**src/rtl/ir_nec_pkg.sv**
```systemverilog
// Shared types and timing constants for the NEC IR frame decoder.
// All timing windows are inclusive and expressed in microseconds.
package ir_nec_pkg;

    typedef enum logic [2:0] {
        ST_IDLE,
        ST_LEAD_L,
        ST_LEAD_H,
        ST_BIT_L,
        ST_BIT_H,
        ST_STOP,
        ST_RPT_STOP,
        ST_ERR
    } nec_state_e;

    localparam int unsigned WIDTH_W = 16;

    localparam int unsigned LEAD_L_MIN_US = 8000;
    localparam int unsigned LEAD_L_MAX_US = 10000;
    localparam int unsigned LEAD_H_MIN_US = 4000;
    localparam int unsigned LEAD_H_MAX_US = 5000;
    localparam int unsigned RPT_H_MIN_US  = 1800;
    localparam int unsigned RPT_H_MAX_US  = 2700;
    // Mark burst used by data bits, the stop burst and the repeat burst.
    localparam int unsigned BURST_MIN_US  = 400;
    localparam int unsigned BURST_MAX_US  = 800;
    localparam int unsigned ZERO_MIN_US   = 300;
    localparam int unsigned ZERO_MAX_US   = 800;
    localparam int unsigned ONE_MIN_US    = 1300;
    localparam int unsigned ONE_MAX_US    = 2000;

    localparam int unsigned TIMEOUT_US_DEF = 10000;

    localparam int unsigned BYTE_ADDR  = 0;
    localparam int unsigned BYTE_CMD   = 2;
    localparam int unsigned BYTE_CMD_N = 3;

    function automatic logic in_window(input logic [WIDTH_W-1:0] w,
                                       input logic [WIDTH_W-1:0] lo,
                                       input logic [WIDTH_W-1:0] hi);
        return (w >= lo) && (w <= hi);
    endfunction

    function automatic logic [7:0] get_byte(input logic [31:0] w, input int unsigned idx);
        return 8'(w >> (8 * idx));
    endfunction

endpackage

```
**src/rtl/ir_nec_decoder_if.sv**
```systemverilog
// Decoded-frame handshake between the NEC decoder (master) and its consumer (slave).
interface ir_nec_decoder_if;
    logic       data_valid;
    logic       data_ready;
    logic [7:0] addr;
    logic [7:0] cmd;

    modport master (output data_valid, output addr, output cmd, input data_ready);
    modport slave  (input data_valid, input addr, input cmd, output data_ready);
endinterface

```
**src/rtl/ir_pulse_timer.sv**
```systemverilog
// IR pin front end: tick prescaler, 2-flop synchronizer, registered edge detect and a
// saturating tick counter measuring the time since the last synced edge.
module ir_pulse_timer
    import ir_nec_pkg::*;
#(
    parameter int unsigned TICK_DIV = 50
) (
    input  logic               clk,
    input  logic               rst,
    input  logic               irda,
    output logic               irda_s,
    output logic               rise,
    output logic               fall,
    output logic [WIDTH_W-1:0] width_us
);
    localparam int unsigned DIV_W = (TICK_DIV > 1) ? $clog2(TICK_DIV) : 1;

    logic [DIV_W-1:0]   r_div;
    logic               w_tick;
    logic               r_s1, r_s2, r_s3;
    logic               r_rise, r_fall;
    logic [WIDTH_W-1:0] r_cnt;

    assign w_tick = (r_div == DIV_W'(TICK_DIV - 1));

    always_ff @(posedge clk or posedge rst) begin
        if (rst) begin
            r_div <= '0;
        end else begin
            r_div <= w_tick ? '0 : r_div + DIV_W'(1);
        end
    end

    // Sync flops reset to the idle-high level so reset release never fakes an edge.
    always_ff @(posedge clk or posedge rst) begin
        if (rst) begin
            r_s1   <= 1'b1;
            r_s2   <= 1'b1;
            r_s3   <= 1'b1;
            r_rise <= 1'b0;
            r_fall <= 1'b0;
        end else begin
            r_s1   <= irda;
            r_s2   <= r_s1;
            r_s3   <= r_s2;
            r_rise <= r_s2 & ~r_s3;
            r_fall <= ~r_s2 & r_s3;
        end
    end

    // Cleared the cycle after an edge is flagged, so width_us holds the full phase width
    // in the cycle where rise/fall is high.
    always_ff @(posedge clk or posedge rst) begin
        if (rst) begin
            r_cnt <= '0;
        end else if (r_rise || r_fall) begin
            r_cnt <= '0;
        end else if (w_tick && (r_cnt != '1)) begin
            r_cnt <= r_cnt + WIDTH_W'(1);
        end
    end

    assign irda_s   = r_s3;
    assign rise     = r_rise;
    assign fall     = r_fall;
    assign width_us = r_cnt;

endmodule

```
**src/rtl/ir_nec_decoder.sv**
```systemverilog
// NEC IR frame decoder: leader / 32 data bits / stop sequencing by pulse width, cmd check,
// valid/ready output. Define IR_REPEAT_EN to add the rpt port and repeat-code handling.
module ir_nec_decoder
    import ir_nec_pkg::*;
#(
    parameter int unsigned TICK_DIV   = 50,
    parameter int unsigned TIMEOUT_US = TIMEOUT_US_DEF,
    // Divides every timing window; 1 gives real NEC timing.
    parameter int unsigned TIME_SCALE = 1
) (
    input  logic                clk,
    input  logic                rst,
    input  logic                irda,
    ir_nec_decoder_if.master    bus,
    output logic                frame_err,
    output logic                overrun,
    output logic                busy
`ifdef IR_REPEAT_EN
    ,
    output logic                rpt
`endif
);
    localparam logic [WIDTH_W-1:0] LL_MIN = WIDTH_W'(LEAD_L_MIN_US / TIME_SCALE);
    localparam logic [WIDTH_W-1:0] LL_MAX = WIDTH_W'(LEAD_L_MAX_US / TIME_SCALE);
    localparam logic [WIDTH_W-1:0] LH_MIN = WIDTH_W'(LEAD_H_MIN_US / TIME_SCALE);
    localparam logic [WIDTH_W-1:0] LH_MAX = WIDTH_W'(LEAD_H_MAX_US / TIME_SCALE);
    localparam logic [WIDTH_W-1:0] BU_MIN = WIDTH_W'(BURST_MIN_US / TIME_SCALE);
    localparam logic [WIDTH_W-1:0] BU_MAX = WIDTH_W'(BURST_MAX_US / TIME_SCALE);
    localparam logic [WIDTH_W-1:0] B0_MIN = WIDTH_W'(ZERO_MIN_US / TIME_SCALE);
    localparam logic [WIDTH_W-1:0] B0_MAX = WIDTH_W'(ZERO_MAX_US / TIME_SCALE);
    localparam logic [WIDTH_W-1:0] B1_MIN = WIDTH_W'(ONE_MIN_US / TIME_SCALE);
    localparam logic [WIDTH_W-1:0] B1_MAX = WIDTH_W'(ONE_MAX_US / TIME_SCALE);
    localparam logic [WIDTH_W-1:0] TO_LIM = WIDTH_W'(TIMEOUT_US / TIME_SCALE);
`ifdef IR_REPEAT_EN
    localparam logic [WIDTH_W-1:0] RH_MIN = WIDTH_W'(RPT_H_MIN_US / TIME_SCALE);
    localparam logic [WIDTH_W-1:0] RH_MAX = WIDTH_W'(RPT_H_MAX_US / TIME_SCALE);
`endif

    logic               w_irda_s;
    logic               w_rise;
    logic               w_fall;
    logic [WIDTH_W-1:0] w_width;

    nec_state_e  r_state, w_state_nxt;
    logic [4:0]  r_bit_cnt;
    logic [31:0] r_shift;
    logic        w_err, w_commit, w_shift_en, w_bit_val, w_clr_frame, w_accept;
    logic [7:0]  w_byte_addr, w_byte_cmd, w_byte_cmd_n;
    logic        r_valid, r_frame_err, r_overrun, r_busy;
    logic [7:0]  r_addr, r_cmd;
`ifdef IR_REPEAT_EN
    logic        w_rpt_hit;
    logic        r_rpt;
    logic        r_have_frame;
`endif

    ir_pulse_timer #(.TICK_DIV(TICK_DIV)) u_timer (
        .clk      (clk),
        .rst      (rst),
        .irda     (irda),
        .irda_s   (w_irda_s),
        .rise     (w_rise),
        .fall     (w_fall),
        .width_us (w_width)
    );

    assign w_byte_addr  = get_byte(r_shift, BYTE_ADDR);
    assign w_byte_cmd   = get_byte(r_shift, BYTE_CMD);
    assign w_byte_cmd_n = get_byte(r_shift, BYTE_CMD_N);
    assign w_accept     = r_valid & bus.data_ready;

    always_ff @(posedge clk or posedge rst) begin
        if (rst) begin
            r_state <= ST_IDLE;
        end else begin
            r_state <= w_state_nxt;
        end
    end

    // Next state plus one-cycle event strobes; any error funnels through ST_ERR.
    always_comb begin
        w_state_nxt = r_state;
        w_err       = 1'b0;
        w_commit    = 1'b0;
        w_shift_en  = 1'b0;
        w_bit_val   = 1'b0;
        w_clr_frame = 1'b0;
`ifdef IR_REPEAT_EN
        w_rpt_hit   = 1'b0;
`endif
        if ((r_state != ST_IDLE) && (r_state != ST_ERR) && (w_width > TO_LIM)) begin
            w_err = 1'b1;
        end else begin
            case (r_state)
                ST_IDLE: begin
                    if (w_fall && !w_irda_s) w_state_nxt = ST_LEAD_L;
                end
                ST_LEAD_L: begin
                    if (w_rise) begin
                        if (in_window(w_width, LL_MIN, LL_MAX)) w_state_nxt = ST_LEAD_H;
                        else                                    w_err = 1'b1;
                    end
                end
                ST_LEAD_H: begin
                    if (w_fall) begin
                        if (in_window(w_width, LH_MIN, LH_MAX)) begin
                            w_state_nxt = ST_BIT_L;
                            w_clr_frame = 1'b1;
`ifdef IR_REPEAT_EN
                        end else if (in_window(w_width, RH_MIN, RH_MAX)) begin
                            w_state_nxt = ST_RPT_STOP;
`endif
                        end else begin
                            w_err = 1'b1;
                        end
                    end
                end
                ST_BIT_L: begin
                    if (w_rise) begin
                        if (in_window(w_width, BU_MIN, BU_MAX)) w_state_nxt = ST_BIT_H;
                        else                                    w_err = 1'b1;
                    end
                end
                ST_BIT_H: begin
                    if (w_fall) begin
                        if (in_window(w_width, B0_MIN, B0_MAX)) begin
                            w_shift_en = 1'b1;
                        end else if (in_window(w_width, B1_MIN, B1_MAX)) begin
                            w_shift_en = 1'b1;
                            w_bit_val  = 1'b1;
                        end else begin
                            w_err = 1'b1;
                        end
                        if (w_shift_en) begin
                            w_state_nxt = (r_bit_cnt == 5'd31) ? ST_STOP : ST_BIT_L;
                        end
                    end
                end
                ST_STOP: begin
                    if (w_rise) begin
                        if (in_window(w_width, BU_MIN, BU_MAX) && (w_byte_cmd == ~w_byte_cmd_n)) begin
                            w_commit    = 1'b1;
                            w_state_nxt = ST_IDLE;
                        end else begin
                            w_err = 1'b1;
                        end
                    end
                end
                ST_RPT_STOP: begin
                    if (w_rise) begin
`ifdef IR_REPEAT_EN
                        if (in_window(w_width, BU_MIN, BU_MAX) && r_have_frame) begin
                            w_rpt_hit   = 1'b1;
                            w_state_nxt = ST_IDLE;
                        end else begin
                            w_err = 1'b1;
                        end
`else
                        w_err = 1'b1;
`endif
                    end
                end
                ST_ERR:  w_state_nxt = ST_IDLE;
                default: w_state_nxt = ST_IDLE;
            endcase
        end
        if (w_err) w_state_nxt = ST_ERR;
    end

    // Bits arrive LSB first, so after 32 shifts byte 0 sits in r_shift[7:0].
    always_ff @(posedge clk or posedge rst) begin
        if (rst) begin
            r_shift   <= '0;
            r_bit_cnt <= '0;
        end else begin
            if (w_err || w_clr_frame) begin
                r_shift <= '0;
            end else if (w_shift_en) begin
                r_shift <= {w_bit_val, r_shift[31:1]};
            end
            if (w_err || w_clr_frame) begin
                r_bit_cnt <= '0;
            end else if (w_shift_en) begin
                r_bit_cnt <= r_bit_cnt + 5'd1;
            end
        end
    end

    // A commit coinciding with an accept refills the slot; otherwise a full slot drops it.
    always_ff @(posedge clk or posedge rst) begin
        if (rst) begin
            r_valid     <= 1'b0;
            r_addr      <= '0;
            r_cmd       <= '0;
            r_overrun   <= 1'b0;
            r_frame_err <= 1'b0;
            r_busy      <= 1'b0;
        end else begin
            if (w_commit && (!r_valid || w_accept)) begin
                r_valid <= 1'b1;
                r_addr  <= w_byte_addr;
                r_cmd   <= w_byte_cmd;
            end else if (w_accept) begin
                r_valid <= 1'b0;
            end
            r_overrun   <= w_commit && r_valid && !w_accept;
            r_frame_err <= w_err;
            r_busy      <= (w_state_nxt != ST_IDLE);
        end
    end

`ifdef IR_REPEAT_EN
    always_ff @(posedge clk or posedge rst) begin
        if (rst) begin
            r_rpt        <= 1'b0;
            r_have_frame <= 1'b0;
        end else begin
            r_rpt <= w_rpt_hit;
            if (w_err)         r_have_frame <= 1'b0;
            else if (w_commit) r_have_frame <= 1'b1;
        end
    end

    assign rpt = r_rpt;
`endif

    assign bus.data_valid = r_valid;
    assign bus.addr       = r_addr;
    assign bus.cmd        = r_cmd;
    assign frame_err      = r_frame_err;
    assign overrun        = r_overrun;
    assign busy           = r_busy;

endmodule

```
**src/flat_wrapper.sv**
```systemverilog
// flat-port wrapper written by rule: the top's interface ports become plain ports
module ir_nec_decoder_flat import ir_nec_pkg::*;
#(
    parameter int unsigned TICK_DIV   = 50,
    parameter int unsigned TIMEOUT_US = TIMEOUT_US_DEF,
                                                            
    parameter int unsigned TIME_SCALE = 1
)
  (clk, rst, irda, frame_err, overrun, busy, bus_data_valid, bus_addr, bus_cmd, bus_data_ready);
  ir_nec_decoder_if bus_i ();
  input  logic clk;
  input  logic rst;
  input  logic irda;
  output logic frame_err;
  output logic overrun;
  output logic busy;
  output wire logic [$bits(bus_i.data_valid)-1:0] bus_data_valid;
  output wire logic [$bits(bus_i.addr)-1:0] bus_addr;
  output wire logic [$bits(bus_i.cmd)-1:0] bus_cmd;
  input wire logic [$bits(bus_i.data_ready)-1:0] bus_data_ready;
  assign bus_data_valid = bus_i.data_valid;
  assign bus_addr = bus_i.addr;
  assign bus_cmd = bus_i.cmd;
  assign bus_i.data_ready = bus_data_ready;
  ir_nec_decoder #(.TICK_DIV(TICK_DIV), .TIMEOUT_US(TIMEOUT_US), .TIME_SCALE(TIME_SCALE)) u_core (.clk(clk), .rst(rst), .irda(irda), .bus(bus_i), .frame_err(frame_err), .overrun(overrun), .busy(busy));
endmodule
```
**config.mk**
```make
export PLATFORM = ihp-sg13g2
export DESIGN_NAME = ir_nec_decoder_flat
export DESIGN_NICKNAME = d
export VERILOG_FILES = /design/src/rtl/ir_nec_pkg.sv /design/src/rtl/ir_nec_decoder_if.sv /design/src/rtl/ir_pulse_timer.sv /design/src/rtl/ir_nec_decoder.sv /design/src/flat_wrapper.sv
export SDC_FILE = /design/constraint.sdc
export NUM_CORES = 1
export LEC_CHECK = 0
export BUFFER_PORTS_ARGS = -buffer_cell sg13g2_buf_2
export CORE_ASPECT_RATIO = 1.4
export CORE_MARGIN = 22
export CORE_UTILIZATION = 53
export CTS_CLUSTER_SIZE = 7
export DETAILED_ROUTE_END_ITERATION = 10
export PLACE_DENSITY = 0.73
export SETUP_SLACK_MARGIN = 0.3
export SKIP_CTS_REPAIR_TIMING = 1
export SLEW_MARGIN = 10
export SYNTH_ARGS = -nofsm -noshare
export SYNTH_HDL_FRONTEND = slang
export SYNTH_HIERARCHICAL = 1
export SYNTH_SLANG_ARGS = --single-unit
```
**constraint.sdc**
```tcl
create_clock -name clk -period 1.8 [get_ports clk]
set_input_delay 0.18 -clock clk [delete_from_list [all_inputs] [get_ports clk]]
set_output_delay 0.18 -clock clk [all_outputs]
set_load 0.005 [all_outputs]
```
Word level (Yosys, flattened, before mapping)
Index checks and enable logic that the tools add are counted.
{ "op_classes": {"add_sub_neg": 3, "n_lt_le_gt_ge": 10, "eq_ne": 12, "muxes": 58, "bitwise": 6, "reduce_logical": 25} }
{ "ops": {"columns": ["op", "n"], "rows": [
  ["32-bit two-way mux", 2],
  ["3-bit two-way mux", 14],
  ["1-bit two-way mux", 35],
  ["16-bit by 9-bit >= comparator with 1-bit output (second input constant)", 2],
  ["16-bit two-way mux", 2],
  ["3-bit case mux with 7 select lines", 1],
  ["16-bit by 1-bit adder with 16-bit output (second input constant)", 1],
  ["16-bit by 11-bit >= comparator with 1-bit output (second input constant)", 1],
  ["16-bit by 12-bit >= comparator with 1-bit output (second input constant)", 1],
  ["16-bit by 13-bit >= comparator with 1-bit output (second input constant)", 1],
  ["16-bit by 14-bit > comparator with 1-bit output (second input constant)", 1],
  ["16-bit by 10-bit less-or-equal comparator with 1-bit output (second input constant)", 1],
  ["16-bit by 11-bit less-or-equal comparator with 1-bit output (second input constant)", 1],
  ["16-bit by 13-bit less-or-equal comparator with 1-bit output (second input constant)", 1],
  ["16-bit by 14-bit less-or-equal comparator with 1-bit output (second input constant)", 1],
  ["16-bit != test (second input constant)", 1],
  ["1-bit logical AND", 13],
  ["3-bit equality test (second input constant)", 4],
  ["5-bit two-way mux", 2],
  ["8-bit equality test", 1],
  ["8-bit inverter", 1],
  ["6-bit by 1-bit adder with 6-bit output (second input constant)", 1],
  ["3-bit by 2-bit equality test with 1-bit output (second input constant)", 2],
  ["6-bit equality test (second input constant)", 1],
  ["13 further kinds", 23]
]} }
{ "totals": {"register_bits": 87, "inputBits": 4, "output_inout_bits": 20, "word_cells": 130} }

Depth between registers and ports, before layout
Gate-level depths: netlist of the first run.
{ "logic_depth": {"word_depth": 13, "ltp_mapped": 9, "ltp_nobuf": 7} }

By module
Netlist of the first run, hierarchy kept.
{ "modules_own_cells": {"columns": ["mod", "instances", "cells_per_inst", "area_each_um2", "seq_area_each_um2"], "rows": [
  ["ir_nec_decoder", 1, 333, 5584.7, 2939.3],
  ["ir_pulse_timer", 1, 151, 2529.2, 1322.7]
]} }

Worst setup path after synthesis of the first run
OpenSTA, ideal clock, no wires.
{ "synth_timing": {"kind": "flip-flop to flip-flop", "start": "reg u_core.u_timer.r_cnt[8] (netlist: u_core/u_timer/width_us[8])", "end": "reg u_core.r_busy (netlist: u_core/busy)", "setup_ns": 0.121, "arrival_ns": 1.405, "t_required_ns": 1.679, "path_slack_ns": 0.274, "stages_incl_launch_ff": 9, "path_buffers": 1, "period_less_slack_ns": 1.526, "path_cell_list": "dfrbpq_1 > buf_4 > a21o_1 > nand4_1 > nor4_2 > o21ai_1 > or4_1 > or4_1 > or3_1"} }
{ "synth_between": {"elab_chain_len": 13, "word_cells_on_any_way": 49, "classes_between": "10 x order compare; 31 x mux; 8 x reduce/logical"} }
{ "synth_lines": {"columns": ["item", "line_no", "rtl"], "rows": [
  ["start: declaration", "ir_pulse_timer.sv:22", "logic [WIDTH_W-1:0] r_cnt;"],
  ["start signal: assignment", "ir_pulse_timer.sv:59", "r_cnt <= r_cnt + WIDTH_W'(1);"],
  ["16-bit by 11-bit >= comparator with 1-bit output / 16-bit by 11-bit less-or-equal comparator with 1-bit output (equally long branches)", "ir_nec_pkg.sv:41", "return (w >= lo) && (w <= hi);"],
  ["1-bit logical AND", "ir_nec_pkg.sv:41", null],
  ["1-bit two-way mux", "ir_nec_decoder.sv:128", "end else if (in_window(w_width, B1_MIN, B1_MAX)) begin"],
  ["1-bit two-way mux", "ir_nec_decoder.sv:126", "if (in_window(w_width, B0_MIN, B0_MAX)) begin"],
  ["1-bit two-way mux", "ir_nec_decoder.sv:125", "if (w_fall) begin"],
  ["1-bit two-way mux", "ir_nec_decoder.sv:94", "case (r_state)"],
  ["1-bit two-way mux", "ir_nec_decoder.sv:91", "if ((r_state != ST_IDLE) && (r_state != ST_ERR) && (w_width > TO_LIM)) begin"],
  ["3-bit two-way mux", "ir_nec_decoder.sv:134", "if (w_shift_en) begin"],
  ["3-bit two-way mux", "ir_nec_decoder.sv:125", null],
  ["3-bit case mux with 7 select lines", "ir_nec_decoder.sv:94", null],
  ["3-bit two-way mux", "ir_nec_decoder.sv:91", null],
  ["3-bit two-way mux *", "ir_nec_decoder.sv:167", "if (w_err) w_state_nxt = ST_ERR;"],
  ["via u_core.w_state_nxt[0]", "ir_nec_decoder.sv:44", "nec_state_e r_state, w_state_nxt;"],
  ["3-bit nonzero test *", "ir_nec_decoder.sv:208", "r_busy <= (w_state_nxt != ST_IDLE);"],
  ["end signal: assignment", "ir_nec_decoder.sv:208", null],
  ["end: declaration", "ir_nec_decoder.sv:49", "logic r_valid, r_frame_err, r_overrun, r_busy;"]
]} }
The timed path passes the listed nets; every way through them passes the cells marked *. The select of a mux whose other input is x is not followed.
A chain may end at the register's enable or synchronous reset.

Final worst setup path of the first run
{ "layout_timing": {"start": "reg u_core.u_timer.r_cnt[6] (netlist: u_core/u_timer/width_us[6])", "end": "reg u_core.r_busy (netlist: u_core/busy)"} }
The elaborated chain is that of the path after synthesis.

==> summary.md, run 1 <==
| Metric | Value |
|---|---|
| Result of the run | `complete, but fails checks` |
| Violated checks | `max-fanout violations` |
| Clock-pin transition on the worst setup and hold timing paths | `0.03 ns` |
| Hold Crit Depth | `3` |
| Start-to-end type of the worst setup path | `flip-flop to flip-flop` |
| Yosys warnings | `5` |
| Final-stage net count | `581` |
| Max cap viols | `0` |
| Initial Utilization | `a little over half` |
| Minimum period implied by the final worst setup slack | `1.55 ns` |
| Commonest non-fill, non-tap cells in the layout | `84 x sg13g2_nand2_1, 64 x sg13g2_dfrbpq_1, 48 x sg13g2_buf_1, 44 x sg13g2_a21oi_1, 39 x sg13g2_buf_2` |
| Crit path DAT | `1.73 ns` |
| Detailed-route DRC error count | `0` |
| Max_slew headroom | `85.1%` |
| Row Count | `38` |
| Count of final setup violators | `0` |
| Critical Path Max Stage Delay | `0.24 ns` |
| Area of the die | `28300 um2` |
| Hold slack final | `approximately 0.13 ns` |
| RSZ-0062 raised after global routing | `true` |
| Antenna diode count | `0` |
| Clock H-tree levels | `4` |
| Violation count after the first detailed-routing iteration | `231` |
| DPL Wire Length | `just over 10000 um` |
| Num CTS Buffers | `17` |
| Worst skew pair latency | `0.30 ns` |
| Antenna viol nets, final | `0` |
| Post-Place Worst Slack | `0.0563 ns` |
| Startpoint types | `flip-flop` |
| Tap cells | `0` |
| Wire length on Metal2 | `8130 um` |
| All-Layer GR Usage | `6.77%` |
| #FFs+latches synth | `87` |
| Top cells by area, synth | `sg13g2_dfrbpq_1 53%, sg13g2_nand2_1 7.7%, sg13g2_mux2_1 5.1%` |
| Synthesized area divided by synthesized cell count | `16.8 um2` |
| Req. time, crit path | `1.98 ns` |
| Global-route wire length before repair | `21800 um` |
| Static leakage power | `397 nW` |
| Largest area contributor in the synthesized netlist | `sg13g2_dfrbpq_1` |
| Maximum ir drop on the vdd rail | `6.99 mV` |
| Pins over their fanout limit | `1` |
| Total wire length | `~14000 um` |
| Final RePlAce weighted congestion | `0.479` |
| Number of instances in the synthesized netlist | `approximately 480` |
| Max Buffers Root-to-Sink | `2` |
| Max stage delay cell, worst path | `sg13g2_or4_1` |
| Max Clk Rate | `0.645 GHz` |
| Classification of the worst-slack hold path | `input pin to flip-flop` |
| Post-layout instance area | `~9700 um2` |
| Register-to-Register Path Depth | `7` |
| Fraction of synthesized cell area taken by the top area cell type | `52.5%` |
| Synth Flop Type | `sg13g2_dfrbpq_1` |
| WL Metal3 | `approximately 4900 um` |
| IO Count | `24` |
| Number of global-route vias before repair | `3432` |
| Root buffer selected by CTS | `sg13g2_buf_8` |
| CTS tree | `done` |
| DP Cell Count | `532` |
| Router iterations before antenna repair | `5` |
| Number of unique standard cell types used by synthesis | `30` |
| Least setup slack across all paths after layout | `0.250 ns` |
| Average detailed-routed wire length per instance | `24.3 um` |
| Width of the chip | `149 um` |
| Total overflow reported by the global router | `0` |
| Cell chain of the critical path | `or3_1 > a221oi_1 > or2_1 > a221oi_1 > or4_1 > or4_1 > or3_1` |
| Cell area power density | `524 nW/um2` |
| Count of pins over their slew limit | `0` |
| Largest net degree at the start of global routing | `17` |
| Detailed-routed wire length on Metal4 | `1150 um` |
| Net count of the mapped netlist | `488` |
| Setup Skew | `0.0163 ns` |
| Largest driver fanout on the critical path | `7` |
| Final hold violations | `0` |
| Proportion of layout cells with a drive suffix above 1 | `about 18%` |
| Number of cells in the finished layout apart from fillers | `584` |
| Chip height | `190 um` |
| Number of buffers inserted by port buffering | `23` |
| Netlist area before placement | `between 8000 and 9000 um2` |
| Post-Route Setup TNS | `0 ns` |
| Clock tree sinks | `87` |
| Endpoint kind of the worst setup timing path | `flip-flop` |
| Uppermost layer routed | `Metal5` |
| Signed area change from the synthesized netlist to the final layout | `19.4%` |
| Via-per-instance ratio | `6.60` |
| Worst Max-Slew Pin Slew | `0.373 ns` |
| Most frequent standard cell in the layout excluding fill and tap cells | `sg13g2_nand2_1` |
| Floorplan core area | `15000 um2` |
| Portion of the post-synthesis area used by sequential elements | `about 53%` |
| Final period utilization | `86.1%` |
| Total via count after detailed routing | `3852` |
| Area after DPL | `8490 um2` |
| Initial antenna violation count | `0` |
[synth_stat cells (10+ instances only)]
| cell | count |
|---|---|
| sg13g2_a21oi_1 | 44 |
| sg13g2_a221oi_1 | 10 |
| sg13g2_and2_1 | 15 |
| sg13g2_buf_1 | 17 |
| sg13g2_dfrbpq_1 | 87 |
| sg13g2_inv_1 | 22 |
| sg13g2_mux2_1 | 23 |
| sg13g2_nand2_1 | 86 |
| sg13g2_nand3_1 | 11 |
| sg13g2_nand4_1 | 14 |
| sg13g2_nor2_1 | 37 |
| sg13g2_nor3_1 | 14 |
| sg13g2_o21ai_1 | 13 |
| sg13g2_xor2_1 | 10 |
[metal layers]
metal   GRT usage [%]  vias to the layer above
Metal5              0                        -
Metal4          0.505                        2
Metal3           8.27                      182
Metal2           19.7                     1728
Metal1              -                     1940
[per-stage QoR]
step                total power, mW  utilization (%)
finish                         5.08             64.7
global route                   5.21             64.7
CTS                            5.06             62.1
detailed placement             3.11             56.8
global placement               3.11             56.8
floorplan                      3.00                -
[sequential cells by signal, indices dropped and copies added (netlist names)]
signal,flops
u_core/u_timer/r_div,6
u_core/u_timer/fall,1
u_core/r_bit_cnt,5
u_core/u_timer/rise,1
u_core/bus.addr,8
u_core/overrun,1
u_core/bus.data_valid,1
u_core/u_timer/r_s1,1
u_core/u_timer/irda_s,1
u_core/r_state,3
u_core/r_shift,32
u_core/u_timer/r_s2,1
u_core/bus.cmd,8
u_core/u_timer/width_us,16
u_core/busy,1
u_core/frame_err,1
[final cells by class]
type                            instances  area (um2)
Timing Repair Buffer                   98         864
Inverter                               22         120
Sequential cell                        87        4300
Clock buffer                           17         749
Multi-Input combinational cell        351        3600
Clock inverter                          9        49.0
Fill cell                             717        5270
[worst paths after layout]
kind | startpoint | endpoint | slack (ns)
max | u_core/u_timer/width_us[6]$_DFFE_PP0P_ | u_core/busy$_DFF_PP0_ | 0.25
min | bus_data_ready | u_core/overrun$_DFF_PP0_ | 0.13
max reg2reg | u_core/u_timer/width_us[6]$_DFFE_PP0P_ | u_core/busy$_DFF_PP0_ | 0.25
min reg2reg | u_core/u_timer/r_s1$_DFF_PP1_ | u_core/u_timer/r_s2$_DFF_PP1_ | 0.19
max in group asynchronous | rst | u_core/r_shift[13]$_DFFE_PP0P_ | 1.10
min in group asynchronous | rst | u_core/u_timer/width_us[13]$_DFFE_PP0P_ | 0.22
[logic make-up after synthesis]
group	share of synthesized area, %
and+or+nand+nor	25.8
AOI/OAI and AO/OA	9.66
buffers and inverters	3.98
xor gates and xnor gates	2.86
muxes	5.14
DFF	52.5
[worst max-delay path, delay by kind of cell, from the launching register on]
kind,cells,cell delay (ns)
flops,1,0.23
simple gates,5,0.92
compound gates,2,0.29
[power breakdown]
| part | total [mW] | switching, mW | internal (mW) |
|---|---|---|---|
| Combinational | 0.404 | 0.238 | 0.166 |
| Sequential | 2.73 | 0.0394 | 2.69 |
| Clock | 1.94 | 0.597 | 1.34 |
Power figures use the tool's default switching activity.
==> run 2: changes to the inputs <==
--- a/config.mk
+++ b/config.mk
@@ -7,7 +7,7 @@
 export LEC_CHECK = 0
 export BUFFER_PORTS_ARGS = -buffer_cell sg13g2_buf_2
 export CORE_ASPECT_RATIO = 1.4
-export CORE_MARGIN = 22
+export CORE_MARGIN = 20
 export CORE_UTILIZATION = 53
 export CTS_CLUSTER_SIZE = 7
 export DETAILED_ROUTE_END_ITERATION = 10
==> run 2 against run 1 <==
Compared with the run above:
- the flow still finishes with violations (max-fanout violations)
- maximum frequency fell by 5.9%
- critical endpoint unchanged
- largest cell class unchanged
- register-to-register slack got worse by 0.097 ns
- critical path depth rose by 1
- clock skew fell by 0.011 ns
- non-clock buffer count rose by 5
- sequential share of layout area fell by 0.15 points
- count of clock-buffer cells in the layout did not move
- highest routed layer is now Metal4
- global-route usage rose by 0.50 points
- power rose by 0.91%
==> summary.md, run 2 (synthesis gave the netlist of run 1 again) <==
| Metric | Value |
|---|---|
| Final-stage net count | `586 (+0.86%)` |
| Logic gate share of total power | `8.6% (+0.6 points)` |
| Instance count on the critical path | `8 (+1)` |
| Width of the chip | `145 um (-2.7%)` |
| All-Layer GR Usage | `7.27% (+0.50 points)` |
| Number of global-route vias before repair | `3577 (+4.2%)` |
| Startpoint types | `flip-flop` |
| Result of the run | `complete, but fails checks` |
| Cell chain of the critical path | `nor3_2 > nand4_1 > buf_2 > nor4_2 > o21ai_1 > or4_1 > or4_1 > or3_1` |
| Initial antenna violation count | `0 (unchanged)` |
| Max stage delay cell, worst path | `sg13g2_or4_1` |
| Top delay family on crit path | `simple AND/OR/NAND/NOR gates` |
| Initial Utilization | `54.2% (unchanged)` |
| Static leakage power | `391 nW (-1.3%)` |
| Global route hottest layer | `Metal2` |
| Post-Route Setup TNS | `0 ns (unchanged)` |
| Area taken by flip-flops and latches | `4280 um2 (-0.55%)` |
| WL Metal3 | `5200 um (+6.3%)` |
| Via-per-instance ratio | `6.40 (-2.9%)` |
| Overall power after layout | `5.12 mW (+0.91%)` |
| Chip height | `186 um (-2.1%)` |
| Most frequent standard cell in the layout excluding fill and tap cells | `sg13g2_nand2_1` |
| Row Count | `38 (unchanged)` |
| Req. time, crit path | `1.98 ns (about the same)` |
| Total wire length | `14100 um (-0.71%)` |
| Final hold violations | `0 (unchanged)` |
| Start-to-end type of the worst setup path | `flip-flop to flip-flop` |
| Switching share of power | `17.6% (+0.34 points)` |
| Violated checks | `max-fanout violations` |
| Worst skew pair latency | `0.30 ns (about the same)` |
| Cell seen most often among critical-path stages | `sg13g2_or4_1` |
| Wire length on Metal2 | `8200 um (+0.77%)` |
| Pins over their fanout limit | `1 (unchanged)` |
| Maximum ir drop on the vdd rail | `7.00 mV (+0.14%)` |
| Signed area change from the synthesized netlist to the final layout | `19.1%` |
| IO Count | `24 (unchanged)` |
| Total via count after detailed routing | `3772 (-2.1%)` |
| Endpoint kind of the worst setup timing path | `flip-flop` |
| Violation count after the first detailed-routing iteration | `299 (+29%)` |
| Count of pins over their slew limit | `0 (unchanged)` |
| Multi-input gate area in the final layout | `3570 um2 (-0.76%)` |
| GRT Metal3 Usage | `9.11% (+0.84 points)` |
| Num CTS Buffers | `17 (unchanged)` |
| Worst Max-Slew Pin Slew | `0.383 ns (+0.00989 ns)` |
| Detailed-routed wire length on Metal4 | `688 um (-40%)` |
| Register-to-Register Path Depth | `8 (+1)` |
| Max_slew headroom | `84.7% (-0.39 points)` |
| Crit path DAT | `1.82 ns (+0.09 ns)` |
| Commonest non-fill, non-tap cells in the layout | `86 x sg13g2_nand2_1, 77 x sg13g2_dfrbpq_1, 61 x sg13g2_buf_1, 44 x sg13g2_a21oi_1, 35 x sg13g2_nor2_1` |
| Final period utilization | `91.5% (+5.4 points)` |
| Antenna diode count | `0 (unchanged)` |
| Largest net degree at the start of global routing | `17 (unchanged)` |
| Buf+Inv Stages, Crit Path | `1 (+1)` |
| Root buffer selected by CTS | `sg13g2_buf_8` |
| Number of fillers in the final layout | `740 (+3.2%)` |
| CTS tree | `done` |
| Setup Skew | `0.00518 ns (-0.0111 ns)` |
| Register ranked first by flip-flop count | `u_core/r_shift` |
| Antenna viol nets, final | `0 (unchanged)` |
| Relative contribution of the clock network to total power | `38.2% (about the same)` |
| Hold Crit Depth | `3 (unchanged)` |
| Classification of the worst-slack hold path | `input pin to flip-flop` |
| Router iterations before antenna repair | `4 (-1)` |
| Metal4 routing resource usage after global routing | `0.160% (-0.34 points)` |
| Number of cells in the finished layout apart from fillers | `589 (+0.86%)` |
| Tap cells | `0 (unchanged)` |
| Clock-pin transition on the worst setup and hold timing paths | `0.03 ns (about the same)` |
| GR Util Metal2 | `21.7% (+2.0 points)` |
| Max reg flops | `32 (unchanged)` |
| DPL Wire Length | `10300 um (-1.0%)` |
| DP Cell Count | `540 (+1.5%)` |
| Cell area power density | `530 nW/um2 (+1.1%)` |
| RSZ-0062 raised after global routing | `true` |
| Clock tree sinks | `87 (unchanged)` |
| Detailed-route DRC error count | `0 (unchanged)` |
| Net switching power | `901 uW (+2.9%)` |
| Max cap viols | `0 (unchanged)` |
| Proportion of layout cells with a drive suffix above 1 | `13.4% (-4.6 points)` |
| Max Buffers Root-to-Sink | `2 (unchanged)` |
| Area of the die | `26900 um2 (-4.7%)` |
| Critical Path Max Stage Delay | `0.23 ns (about the same)` |
| Average detailed-routed wire length per instance | `23.9 um (-1.6%)` |
| Total overflow reported by the global router | `0 (unchanged)` |
| Floorplan core area | `15000 um2 (unchanged)` |
| Global-route wire length before repair | `22200 um (+1.6%)` |
| Part of the power in registers | `53.2% (-0.6 points)` |
| Minimum period implied by the final worst setup slack | `1.65 ns (+0.0970 ns)` |
| Number of buffers inserted by port buffering | `23 (unchanged)` |
| Final RePlAce weighted congestion | `0.511 (+6.7%)` |
| Count of final setup violators | `0 (unchanged)` |
| Internal Dissipation | `4.22 mW (+0.49%)` |
| Largest driver fanout on the critical path | `5 (-2)` |
| Clock H-tree levels | `4 (unchanged)` |
| Max Clk Rate | `0.607 GHz (-5.9%)` |
## run 2: power groups by stage
stage                     clock network, mW  registers [mW]  logic, mW
after floorplan                           0            2.73      0.277
after global placement                    0            2.74      0.365
after detailed placement                  0            2.75      0.372
after CTS                              1.99            2.72      0.374
after global routing                   2.06            2.73      0.484
final                                  1.95            2.73      0.442
## run 2: cell type report
type | count | area share [%]
clock buffers | 17 | 7.75
clock inverters | 9 | 0.507
inverters | 22 | 1.24
multi-input cells | 351 | 37.0
flip-flops and latches | 87 | 44.3
repair buffers | 103 | 9.25
## run 2: path summary, 6_finish.rpt
| kind | from | to | slack [ns] |
|---|---|---|---|
| max in group asynchronous | rst | u_core/r_shift[18]$_DFFE_PP0P_ | 1.03 |
| setup reg to reg | u_core/u_timer/width_us[13]$_DFFE_PP0P_ | u_core/busy$_DFF_PP0_ | 0.15 |
| min in group asynchronous | rst | u_core/u_timer/r_div[5]$_DFF_PP0_ | 0.21 |
| hold / removal | bus_data_ready | u_core/overrun$_DFF_PP0_ | 0.14 |
| setup / recovery | u_core/u_timer/width_us[13]$_DFFE_PP0P_ | u_core/busy$_DFF_PP0_ | 0.15 |
| hold reg to reg | u_core/u_timer/r_s1$_DFF_PP1_ | u_core/u_timer/r_s2$_DFF_PP1_ | 0.19 |
## run 2: tightest hold or removal path, cell delays in order
cell             delay, ns
sg13g2_buf_2          0.05
sg13g2_nand2b_1       0.11
sg13g2_nor2_1         0.06
## run 2: per-layer routing
layer,part of all wire (%),vias to the layer above
Metal1,-,1947
Metal2,58,1717
Metal3,37,108
Metal4,4.9,0
Metal5,0,-
## run 2: metrics by stage
stage	setup slack, ns	util, %	cell area [um2]	hold slack [ns]
3_3_place_gp	0.134	57.1	8550	0.187
6_report	0.153	64.6	9670	0.142
2_1_floorplan	0.307	-	8110	0.184
3_5_place_dp	0.104	57.1	8550	0.188
5_1_grt	0.0700	64.6	9670	0.137
4_1_cts	0.0646	62.5	9340	-0.0263
